--- src/rtl/uart_tx_fifo.sv ---
// uart_tx_fifo: byte FIFO feeding a UART transmitter through a start/busy handoff FSM
// Ports: clk, rst (sync, active-high); wr_en/wr_data producer side; clear_ovf clears sticky overflow;
// tx_busy from transmitter; tx_data/tx_start to transmitter; full/almost_full/empty/count status; overflow sticky drop flag.
// Optional UART_TX_FIFO_STATS_EN adds sent_cnt (completed frames) and drop_cnt (dropped writes + ack timeouts), both saturating.
module uart_tx_fifo #(
  parameter int DATA_W = 8,
  parameter int DEPTH = 16,
  parameter int ADDR_W = 4,
  parameter int AFULL_LVL = 12,
  parameter int ACK_TIMEOUT = 64
) (
  input  logic              clk,
  input  logic              rst,
  input  logic              wr_en,
  input  logic [DATA_W-1:0] wr_data,
  input  logic              clear_ovf,
  input  logic              tx_busy,
  output logic [DATA_W-1:0] tx_data,
  output logic              tx_start,
  output logic              full,
  output logic              almost_full,
  output logic              empty,
  output logic [ADDR_W:0]   count,
  output logic              overflow
`ifdef UART_TX_FIFO_STATS_EN
  ,
  output logic [15:0]       sent_cnt,
  output logic [7:0]        drop_cnt
`endif
);
  localparam int CW = ADDR_W + 1;
  localparam int TW = $clog2(ACK_TIMEOUT + 1);
  localparam logic [CW-1:0] DEPTH_C = CW'(DEPTH);
  localparam logic [CW-1:0] AFULL_C = CW'(AFULL_LVL);
  localparam logic [TW-1:0] TMO_LAST = TW'(ACK_TIMEOUT - 1);
  typedef enum logic [1:0] {IDLE, LOAD, WAIT_ACK, WAIT_DONE} state_t;
  state_t state;
  logic [DATA_W-1:0] mem [DEPTH];
  logic [ADDR_W-1:0] wr_ptr, rd_ptr;
  logic [TW-1:0] tmo;
  logic push, drop, pop, tmo_hit;
  logic [CW-1:0] count_nxt;
  always_comb begin
    push = wr_en && !full;
    drop = wr_en && full;
    pop = (state == IDLE) && !empty && !tx_busy;
    tmo_hit = (state == WAIT_ACK) && !tx_busy && (tmo == TMO_LAST);
    count_nxt = count + CW'(push) - CW'(pop);
  end
  always_ff @(posedge clk)
    if (!rst && push) mem[wr_ptr] <= wr_data;
  always_ff @(posedge clk) begin
    if (rst) begin
      state <= IDLE;
      wr_ptr <= '0;
      rd_ptr <= '0;
      tmo <= '0;
      tx_data <= '0;
      tx_start <= 1'b0;
      count <= '0;
      full <= 1'b0;
      almost_full <= 1'b0;
      empty <= 1'b1;
      overflow <= 1'b0;
    end else begin
      if (push) wr_ptr <= wr_ptr + 1'b1;
      count <= count_nxt;
      full <= count_nxt == DEPTH_C;
      almost_full <= count_nxt >= AFULL_C;
      empty <= count_nxt == '0;
      overflow <= drop | (overflow & ~clear_ovf);
      tx_start <= 1'b0;
      case (state)
        IDLE: if (pop) begin
          tx_data <= mem[rd_ptr];
          rd_ptr <= rd_ptr + 1'b1;
          tx_start <= 1'b1;
          state <= LOAD;
        end
        LOAD: begin
          tmo <= '0;
          state <= WAIT_ACK;
        end
        WAIT_ACK: if (tx_busy) state <= WAIT_DONE;
        else begin
          tmo <= tmo + 1'b1;
          if (tmo_hit) state <= IDLE;
        end
        WAIT_DONE: if (!tx_busy) state <= IDLE;
        default: state <= IDLE;
      endcase
    end
  end
`ifdef UART_TX_FIFO_STATS_EN
  logic [8:0] drop_sum;
  always_comb drop_sum = {1'b0, drop_cnt} + 9'(drop) + 9'(tmo_hit);
  always_ff @(posedge clk) begin
    if (rst) begin
      sent_cnt <= '0;
      drop_cnt <= '0;
    end else begin
      if (state == WAIT_DONE && !tx_busy && sent_cnt != 16'hFFFF) sent_cnt <= sent_cnt + 1'b1;
      drop_cnt <= drop_sum[8] ? 8'hFF : drop_sum[7:0];
    end
  end
`endif
endmodule

--- config.mk ---
export PLATFORM = asap7
export DESIGN_NAME = uart_tx_fifo
export DESIGN_NICKNAME = d
export VERILOG_FILES = /design/src/rtl/uart_tx_fifo.sv
export SDC_FILE = /design/constraint.sdc
export NUM_CORES = 1
export LEC_CHECK = 0
export ABC_CLOCK_PERIOD_IN_PS = 342
export BUFFER_PORTS_ARGS = -buffer_cell BUFx2_ASAP7_75t_R
export CORE_ASPECT_RATIO = 0.5
export CORE_MARGIN = 1
export CORE_UTILIZATION = 45
export CORNER = TC
export DETAILED_ROUTE_END_ITERATION = 16
export PLACE_DENSITY = 0.66
export SETUP_SLACK_MARGIN = 10.0
export SYNTH_ARGS = -nofsm -noshare
export SYNTH_HDL_FRONTEND = slang
export SYNTH_SLANG_ARGS = --single-unit
--- constraint.sdc ---
# times in ps, capacitances in fF
create_clock -name clk -period 342 [get_ports clk]
set_input_delay 34.2 -clock clk [delete_from_list [all_inputs] [get_ports clk]]
set_output_delay 34.2 -clock clk [all_outputs]
set_load 1 [all_outputs]
### After elaboration in Yosys (flattened, before gate mapping)

Memories as Yosys holds them, arrays and structs flattened. A register that Yosys moved wholly into a read port is not among the register bits.
Cells that the tools add are included.

* register bits after elaboration: 27
* RAM bits: 128
* memories kept: 1

Memory list
* mem: words 16, width 8, read ports 1, clocked after memory_dff 1, write ports 1, RTL line 38 `logic [DATA_W-1:0] mem [DEPTH];`

* add/sub/neg operators: 5
* order comparisons: 1
* equal/unequal tests: 9
* muxes and demuxes: 10
* bitwise operators: 4
* reductions and logical operators: 18

Operator list (count)
* 7-bit case mux with 2 select lines: 1
* 4-bit by 1-bit adder with 4-bit output (second input constant): 2
* 2-bit 2-to-1 mux: 4
* 2-bit case mux with 4 select lines: 1
* 7-bit by 1-bit adder with 7-bit output (second input constant): 1
* 7-bit by 6-bit == test with 1-bit output (second input constant): 1
* 1-bit logical AND: 7
* 7-bit 2-to-1 mux: 1
* 2-bit != test (second input constant): 3
* 5-bit by 1-bit adder with 5-bit output: 1
* 5-bit == test (second input constant): 1
* 5-bit by 4-bit >= comparator with 1-bit output (second input constant): 1
* 5-bit logical NOT: 1
* 5-bit by 1-bit subtractor with 5-bit output: 1
* 2-bit == test (second input constant): 2
* 1-bit logical NOT: 4
* 2-bit AND reduction: 2
* 1-bit 2-to-1 mux: 3
* 3-bit != test (second input constant): 1
* 3-bit AND reduction: 1
* 2-bit by 1-bit == test with 1-bit output (second input constant): 1
* 2-bit logical NOT: 1
* 1-bit NOT: 2
* 2-bit nonzero test: 1
* 3 further kinds: 3

### Logic depth before layout (Yosys ltp)

Gate-level depths: netlist of the first run.

* word-level depth: 6
* gate-level depth with buffers: 10
* gate-level depth less buffers: 9

### Worst setup path before layout of the first run

Ideal clock, no wire load.

* kind: reg-to-reg
* start: reg full
* end: reg empty
* library setup time: 19.8 ps
* data arrival time: 363.7 ps
* data required time: 322.2 ps
* setup slack: -41.6 ps
* cell stages (with the launch flop): 11
* path buffers: 1
* clock period less this slack: 383.6 ps
* cells stage by stage: DFFHQNx1 BUFx6f AND2x4 OR4x2 AO21x1 FAx1 XNOR2x2 XNOR2x2 AND2x2 AND5x1 AO21x1

* word-level cells in the longest chain between the ends: 5

RTL lines
* from (decl): RTL line 20 `output logic full,`
* from (signal assigned): RTL line 61 `full <= 1'b0;`
* from (signal assigned): RTL line 68 `full <= count_nxt == DEPTH_C;`
* 1-bit logical NOT: RTL line 44 `push = wr_en && !full;`
* 1-bit logical AND: RTL line 44
* 5-bit by 1-bit adder with 5-bit output: RTL line 48 `count_nxt = count + CW'(push) - CW'(pop);`
* 5-bit by 1-bit subtractor with 5-bit output: RTL line 48
* 5-bit logical NOT: RTL line 70 `empty <= count_nxt == '0;`
* to (signal assigned): RTL line 63 `empty <= 1'b1;`
* to (signal assigned): RTL line 70
* to (decl): RTL line 22 `output logic empty,`

Every way passes these cells.
A chain may end at the register's enable or synchronous reset.

### Final worst setup path of the first run

Ends and elaborated chain as after synthesis.

==> flow_summary.json, run 1 <==
{
  "path_clk_slew_ps": 14,
  "netlist_area_um2": 112,
  "end_kind": "register",
  "yosys-top-cells-area": "DFFHQNx1 (42%), NAND2x1 (11%), OA211x2 (7.2%), OA21x2 (6.2%), NOR2x1 (6.0%)",
  "hold_class": "input port to register",
  "htree_levels": 4,
  "required_ps": 406,
  "ys.warnings.count": 1,
  "drt-total-wl_um": 2160,
  "synth_area_per_cell_um2": 0.125,
  "num_antenna_cells": 0,
  "pre_cts_slack_ps": -20.6,
  "synth_top_cell_area_share": 0.423,
  "synth_xor_area_frac": 0.0115,
  "yosys.area_share.simple": 0.260,
  "wl_per_cell_um": 2.12,
  "powerDensity_nw_per_um2": 16900,
  "hpwl_um": 1450,
  "start_kind": "register",
  "crit_path_cell_trace": "AND2x4, OR4x2, AO21x1, FAx1, BUFx3, INVx2, OR4x1, NAND3x1, AND5x1, AO21x1",
  "fin_crit_sh": 1.03,
  "portBuffers": 30,
  "syn-num-nets": 910,
  "crit_top_cell": "AO21x1",
  "synth_comb_area_leader": "simple AND/OR/NAND/NOR gates",
  "cts_buffer_depth": 2,
  "grt_pass1_vias": 6615,
  "synth_adder_area_share": 0.00182,
  "synth-main-ff-cell": "DFFHQNx1",
  "synth_most_common_cell": "DFFHQNx1",
  "final_util": 0.505,
  "slowest_delay_ps": 55,
  "dieArea_um2": 321,
  "io_pins": 31,
  "remaining_drc_errors": 0,
  "maxCapViolCount": 0,
  "fin_ws_ps": -10.3,
  "critPathKind": "register to register",
  "layout.nets": 935,
  "dr_total_vias": 7503,
  "worstSkewPairLatency_ps": 79,
  "async_flop_share": 0,
  "crit_family": "simple AND/OR/NAND/NOR gates",
  "arrival_ps": 416,
  "syn_to_final_growth_pct": 11.0,
  "seq_area_frac_synth": 0.423,
  "postSynthRegisterBits": 163,
  "dr.pass1.iters": 3,
  "setup-violations-final": 4,
  "drive_gt1_frac": 0.301,
  "overflow": 0,
  "clockRootBuffer": "BUFx8",
  "grt_max_degree": 55,
  "numClockSinks": 163,
  "via_per_inst": 7.38,
  "coreArea_um2": 247,
  "start_util": 0.455,
  "grt_pass1_wl_um": 3370,
  "finalHoldViolCount": 0,
  "tritoncts": "done",
  "grt_usage": 0.0829,
  "fp.dieH_um": 13.2,
  "crit_fanout": 2,
  "fp-row-count": 41,
  "power.leakage_nw": 119,
  "drtAntennaViolNets": 0,
  "rsz0062_at_grt": "yes",
  "drv_slew": 0,
  "synth_compound_area_frac": 0.212,
  "violations": "negative setup slack",
  "fmax_ghz": 2.84,
  "irDropWorstVdd_v": 0.00653,
  "cts_buffers": 17,
  "chipWidth_um": 24.3,
  "synth_cell_types": 37,
  "drt_iter0_drc": 153,
  "netlist_top_cells_count": "DFFHQNx1 (163), NAND2x1 (147), INVx1 (100)",
  "path_buf_inv": 2,
  "max_slew_margin": 0.620,
  "worst_pin_slew_ps": 122,
  "finalClockSkew_ps": 6.47,
  "crit_slowest_cell": "DFFHQNx1",
  "synth_area_leader_cell": "DFFHQNx1",
  "status": "finished, violations left",
  "gp_congestion": 0.549,
  "synthCells": 896,
  "finalCriticalPeriod_ps": 352
}
[path summary, 6_finish.rpt]
| check | startpoint | cells after the start | slack [ps] | to |
|---|---|---|---|---|
| max reg2reg | full | 10 | -10 | empty |
| min | wr_data[1] | 2 | 7 | mem[5][1] |
| max | full | 10 | -10 | empty |
| min reg2reg | mem[10][1] | 1 | 54 | mem[10][1] |
[cell usage in the layout, fill, tap and decap left out, types with 3 or more instances in the layout]
master / count
DFFHQNx1: 161
NAND2x1: 146
INVx1: 99
NOR2x1: 77
AO21x1: 70
OA211x2: 69
OA21x2: 68
BUFx3: 42
OR3x1: 37
BUFx2: 32
AND3x1: 20
BUFx16f: 16
AND2x2: 12
AND4x1: 9
OR4x1: 8
XNOR2x2: 7
AO221x1: 6
BUFx24: 5
OAI21x1: 4
INVx3: 3
AND5x1: 3
OR2x2: 3
AOI21x1: 3
CKINVDCx5p33: 3
[state kept, by name (all words and copies together) (netlist names)]
signal / cells
tx_start: 1
wr_ptr: 4
overflow: 1
rd_ptr: 4
tx_data: 8
empty: 1
almost_full: 1
state: 2
tmo: 7
count: 5
full: 1
mem: 128
[kinds of logic after synthesis]
family | count (synthesis)
AO/OA/AOI/OAI | 227
XOR/XNOR | 8
adder cells (fa/ha/maj) | 1
buffers and inverters | 172
flip-flops | 163
AND/OR/NAND/NOR | 325
[routing by layer]
| metal | share of wire | wire, um | global-route usage |
|---|---|---|---|
| M7 | 0 | 0 | 0 |
| M6 | 0 | 0 | 0 |
| M5 | 0.019 | 41 | 0.0204 |
| M4 | 0.077 | 166 | 0.0202 |
| M3 | 0.45 | 960 | 0.150 |
| M2 | 0.46 | 986 | 0.216 |
[metrics by stage]
step                      hold WS (ps)  power (mW)  TNS [ps]  cells  cell area (um^2)
after global routing              6.26        2.17     -74.4   1016               125
final                             6.76        2.11     -32.5   1016               125
after global placement            54.0        1.34     -45.1    979               115
after CTS                         5.42        2.12     -31.6   1016               125
after detailed placement          54.0        1.34     -53.1    979               115
after floorplan                   41.7        1.25     -62.4    896               112
[worst register-to-register path, stage delays in order, from the launching register on]
cell and delay [ps]:
DFFHQNx1 55, AND2x4 25, OR4x2 44, AO21x1 26
FAx1 30, BUFx3 28, INVx2 7, OR4x1 38
NAND3x1 21, AND5x1 43, AO21x1 20
[cell type report]
| cell class | count | area, um^2 |
|---|---|---|
| Tap cell | 82 | 2.39 |
| Clock buffer | 25 | 8.02 |
| Timing Repair Buffer | 76 | 6.30 |
| Clock inverter | 7 | 1.31 |
| Inverter | 102 | 4.52 |
| Multi-Input combinational cell | 561 | 54.7 |
| Fill cell | 1202 | 122 |
| Sequential cell | 163 | 47.6 |
[where the power goes]
part / switching [mW] / total, mW / internal, mW
logic: 0.228 / 0.524 / 0.295
registers: 0.0755 / 0.811 / 0.736
clock network: 0.261 / 0.778 / 0.517
total: 0.565 / 2.11 / 1.55
[what timing repair did]
action                     in CTS  in global routing
setup endpoints to repair       4                  4
hold buffers                    2                  0
setup buffers                   3                  0
hold endpoints to repair        1                  0
gates resized for setup         3                  0
pin swaps                       4                  1
No activity file was read; power rests on OpenSTA's default activity.
==> run 2, diff against run 1 <==
--- a/config.mk
+++ b/config.mk
@@ -11,6 +11,7 @@
 export CORE_MARGIN = 1
 export CORE_UTILIZATION = 45
 export CORNER = TC
+export CTS_BUF_LIST = BUFx8_ASAP7_75t_R
 export DETAILED_ROUTE_END_ITERATION = 16
 export PLACE_DENSITY = 0.66
 export SETUP_SLACK_MARGIN = 10.0
==> run 2 against run 1 <==
The flow still finishes with violations (negative setup slack). Sequential cell count unchanged. Sequential power shrank 0.6%. Total power shrank 17%. First-iteration DRC count up 2.6%. Utilization shrank 1.8 points. Clock skew down 1.8 ps. Clock-buffer cell count shrank 7. Clock power decreased by 45%. Global-route usage is essentially flat. Register-to-register slack is essentially flat. Wire length is essentially flat.
==> flow_summary.json, run 2 (synthesized netlist as in run 1, its figures left out) <==
{
  "fmax_ghz": 2.83,
  "multi_input_area_um2": 54.7,
  "rr_worst_depth": 10,
  "postLayoutCellArea_um2": 120,
  "portBuffers": 30,
  "remaining_drc_errors": 0,
  "layout.nets": 933,
  "end_kind": "register",
  "rsz0062_at_grt": "yes",
  "worst_pin_slew_ps": 119,
  "drtAntennaViolNets": 0,
  "violations": "negative setup slack",
  "grt_pass1_wl_um": 3370,
  "chipWidth_um": 24.3,
  "num-fill-cells": 1237,
  "fin_crit_sh": 1.03,
  "grt_pass1_vias": 6638,
  "hpwl_um": 1450,
  "dr.pass1.iters": 4,
  "syn_to_final_growth_pct": 7.04,
  "min_to": "overflow",
  "overflow": 0,
  "io_pins": 31,
  "finalClockSkew_ps": 4.72,
  "dr_total_vias": 7508,
  "hold_class": "input port to register",
  "numClockSinks": 163,
  "finalHoldViolCount": 0,
  "r2r_end": "empty",
  "clockRootBuffer": "BUFx8",
  "arrival_ps": 404,
  "critPathKind": "register to register",
  "via_per_inst": 7.40,
  "crit_fanout": 2,
  "fp.dieH_um": 13.2,
  "dpl_cell_area_um2": 115,
  "finalCriticalPeriod_ps": 353,
  "mostFrequentLayoutCells": "DFFHQNx1 (161), NAND2x1 (146), INVx1 (99)",
  "fin_ws_ps": -11.3,
  "powerDensity_nw_per_um2": 14600,
  "worstSkewPairLatency_ps": 65,
  "power.leakage_nw": 111,
  "fp-row-count": 41,
  "drt_iter0_drc": 157,
  "hold_depth": 4,
  "path_clk_slew_ps": 18,
  "drt-total-wl_um": 2150,
  "rr_startpoint": "full",
  "largest_reg_flops": 128,
  "gp_congestion": 0.549,
  "start_kind": "register",
  "final_common_cell": "DFFHQNx1",
  "start_util": 0.455,
  "r2r_slack_ps": -11,
  "tritoncts": "done",
  "required_ps": 393,
  "final_util": 0.487,
  "drv_slew": 0,
  "dieArea_um2": 321,
  "seqCellArea_um2": 47.6,
  "setup-violations-final": 3,
  "cts_buffers": 17,
  "min_from": "clear_ovf",
  "regMostFlops": "mem",
  "htree_levels": 4,
  "grt_usage": 0.0828,
  "cts_buffer_depth": 2,
  "drive_gt1_frac": 0.299,
  "irDropWorstVdd_v": 0.00574,
  "wl_per_cell_um": 2.12,
  "reg_top3": "mem: 128 flops, tx_data: 8 flops, tmo: 7 flops",
  "status": "finished, violations left",
  "grt_max_degree": 55,
  "maxCapViolCount": 0,
  "coreArea_um2": 247,
  "max_slew_margin": 0.627,
  "num_antenna_cells": 0
}
[run 2: cell count changes in the layout (fill, tap and decap cells not counted), sizes merged]
cell,previous run,this run
BUF,101,92
INV,106,113
[run 2: power breakdown]
part | leakage (nW) | total, mW | switching, mW | internal, mW
Combinational | 69.1 | 0.522 | 0.228 | 0.293
Sequential | 36.0 | 0.806 | 0.0754 | 0.731
Clock | 5.75 | 0.425 | 0.226 | 0.198
Total | 111 | 1.75 | 0.530 | 1.22
[run 2: final cells by class]
| cell class | instances | share of cell area |
|---|---|---|
| inverters | 102 | 0.0376 |
| well taps | 82 | 0.0199 |
| flip-flops and latches | 163 | 0.395 |
| clock buffers | 18 | 0.0262 |
| repair buffers | 74 | 0.0510 |
| clock inverters | 14 | 0.0155 |
| multi-input cells | 561 | 0.454 |
[run 2: how the worst max path moves through the flow]
stage / start / endpoint / slack [ps] / cells after the start
after global placement: full / empty / -18 / 10
after detailed placement: full / empty / -21 / 10
final: full / empty / -11 / 10
after CTS: full / empty / -10 / 10
after floorplan: full / empty / -39 / 10
after global routing: full / empty / -21 / 10
[run 2: timing repair]
item	4_1_cts	5_1_grt
endpoints found under the setup margin	4	4
hold buffers	1	0
hold endpoints to repair	1	0
pin swaps	3	0
resized for setup	3	0
setup buffers	2	0
[run 2: worst max-delay path: stages (launching register included)]
cell and delay [ps]:
DFFHQNx1 57, AND2x4 25, OR4x2 44, AO21x1 26, FAx1 30, BUFx3 28
INVx2 6, OR4x1 39, NAND3x1 21, AND5x1 43, AO21x1 20
[run 2: stage by stage]
step | worst slack (ps) | hold slack, ps | instances | TNS (ps) | total power, mW
after floorplan | -38.6 | 41.7 | 896 | -62.4 | 1.25
after global placement | -18.2 | 54.0 | 979 | -45.1 | 1.34
after detailed placement | -20.6 | 54.0 | 979 | -53.1 | 1.34
after CTS | -10.1 | 11.2 | 1014 | -22.3 | 1.76
after global routing | -20.8 | 10.2 | 1014 | -52.6 | 1.81
final | -11.3 | 14.1 | 1014 | -23.8 | 1.75
[run 2: per-layer routing]
| layer | up-vias | wire [um] | share of wire | track usage |
|---|---|---|---|---|
| M6 | 0 | 0 | 0 | 0 |
| M4 | 32 | 165 | 0.077 | 0.0205 |
| M3 | 303 | 965 | 0.45 | 0.150 |
| M1 | 3003 | - | - | - |
| M7 | - | 0 | 0 | 0 |
| M5 | 0 | 36 | 0.017 | 0.0188 |
| M2 | 4170 | 986 | 0.46 | 0.217 |
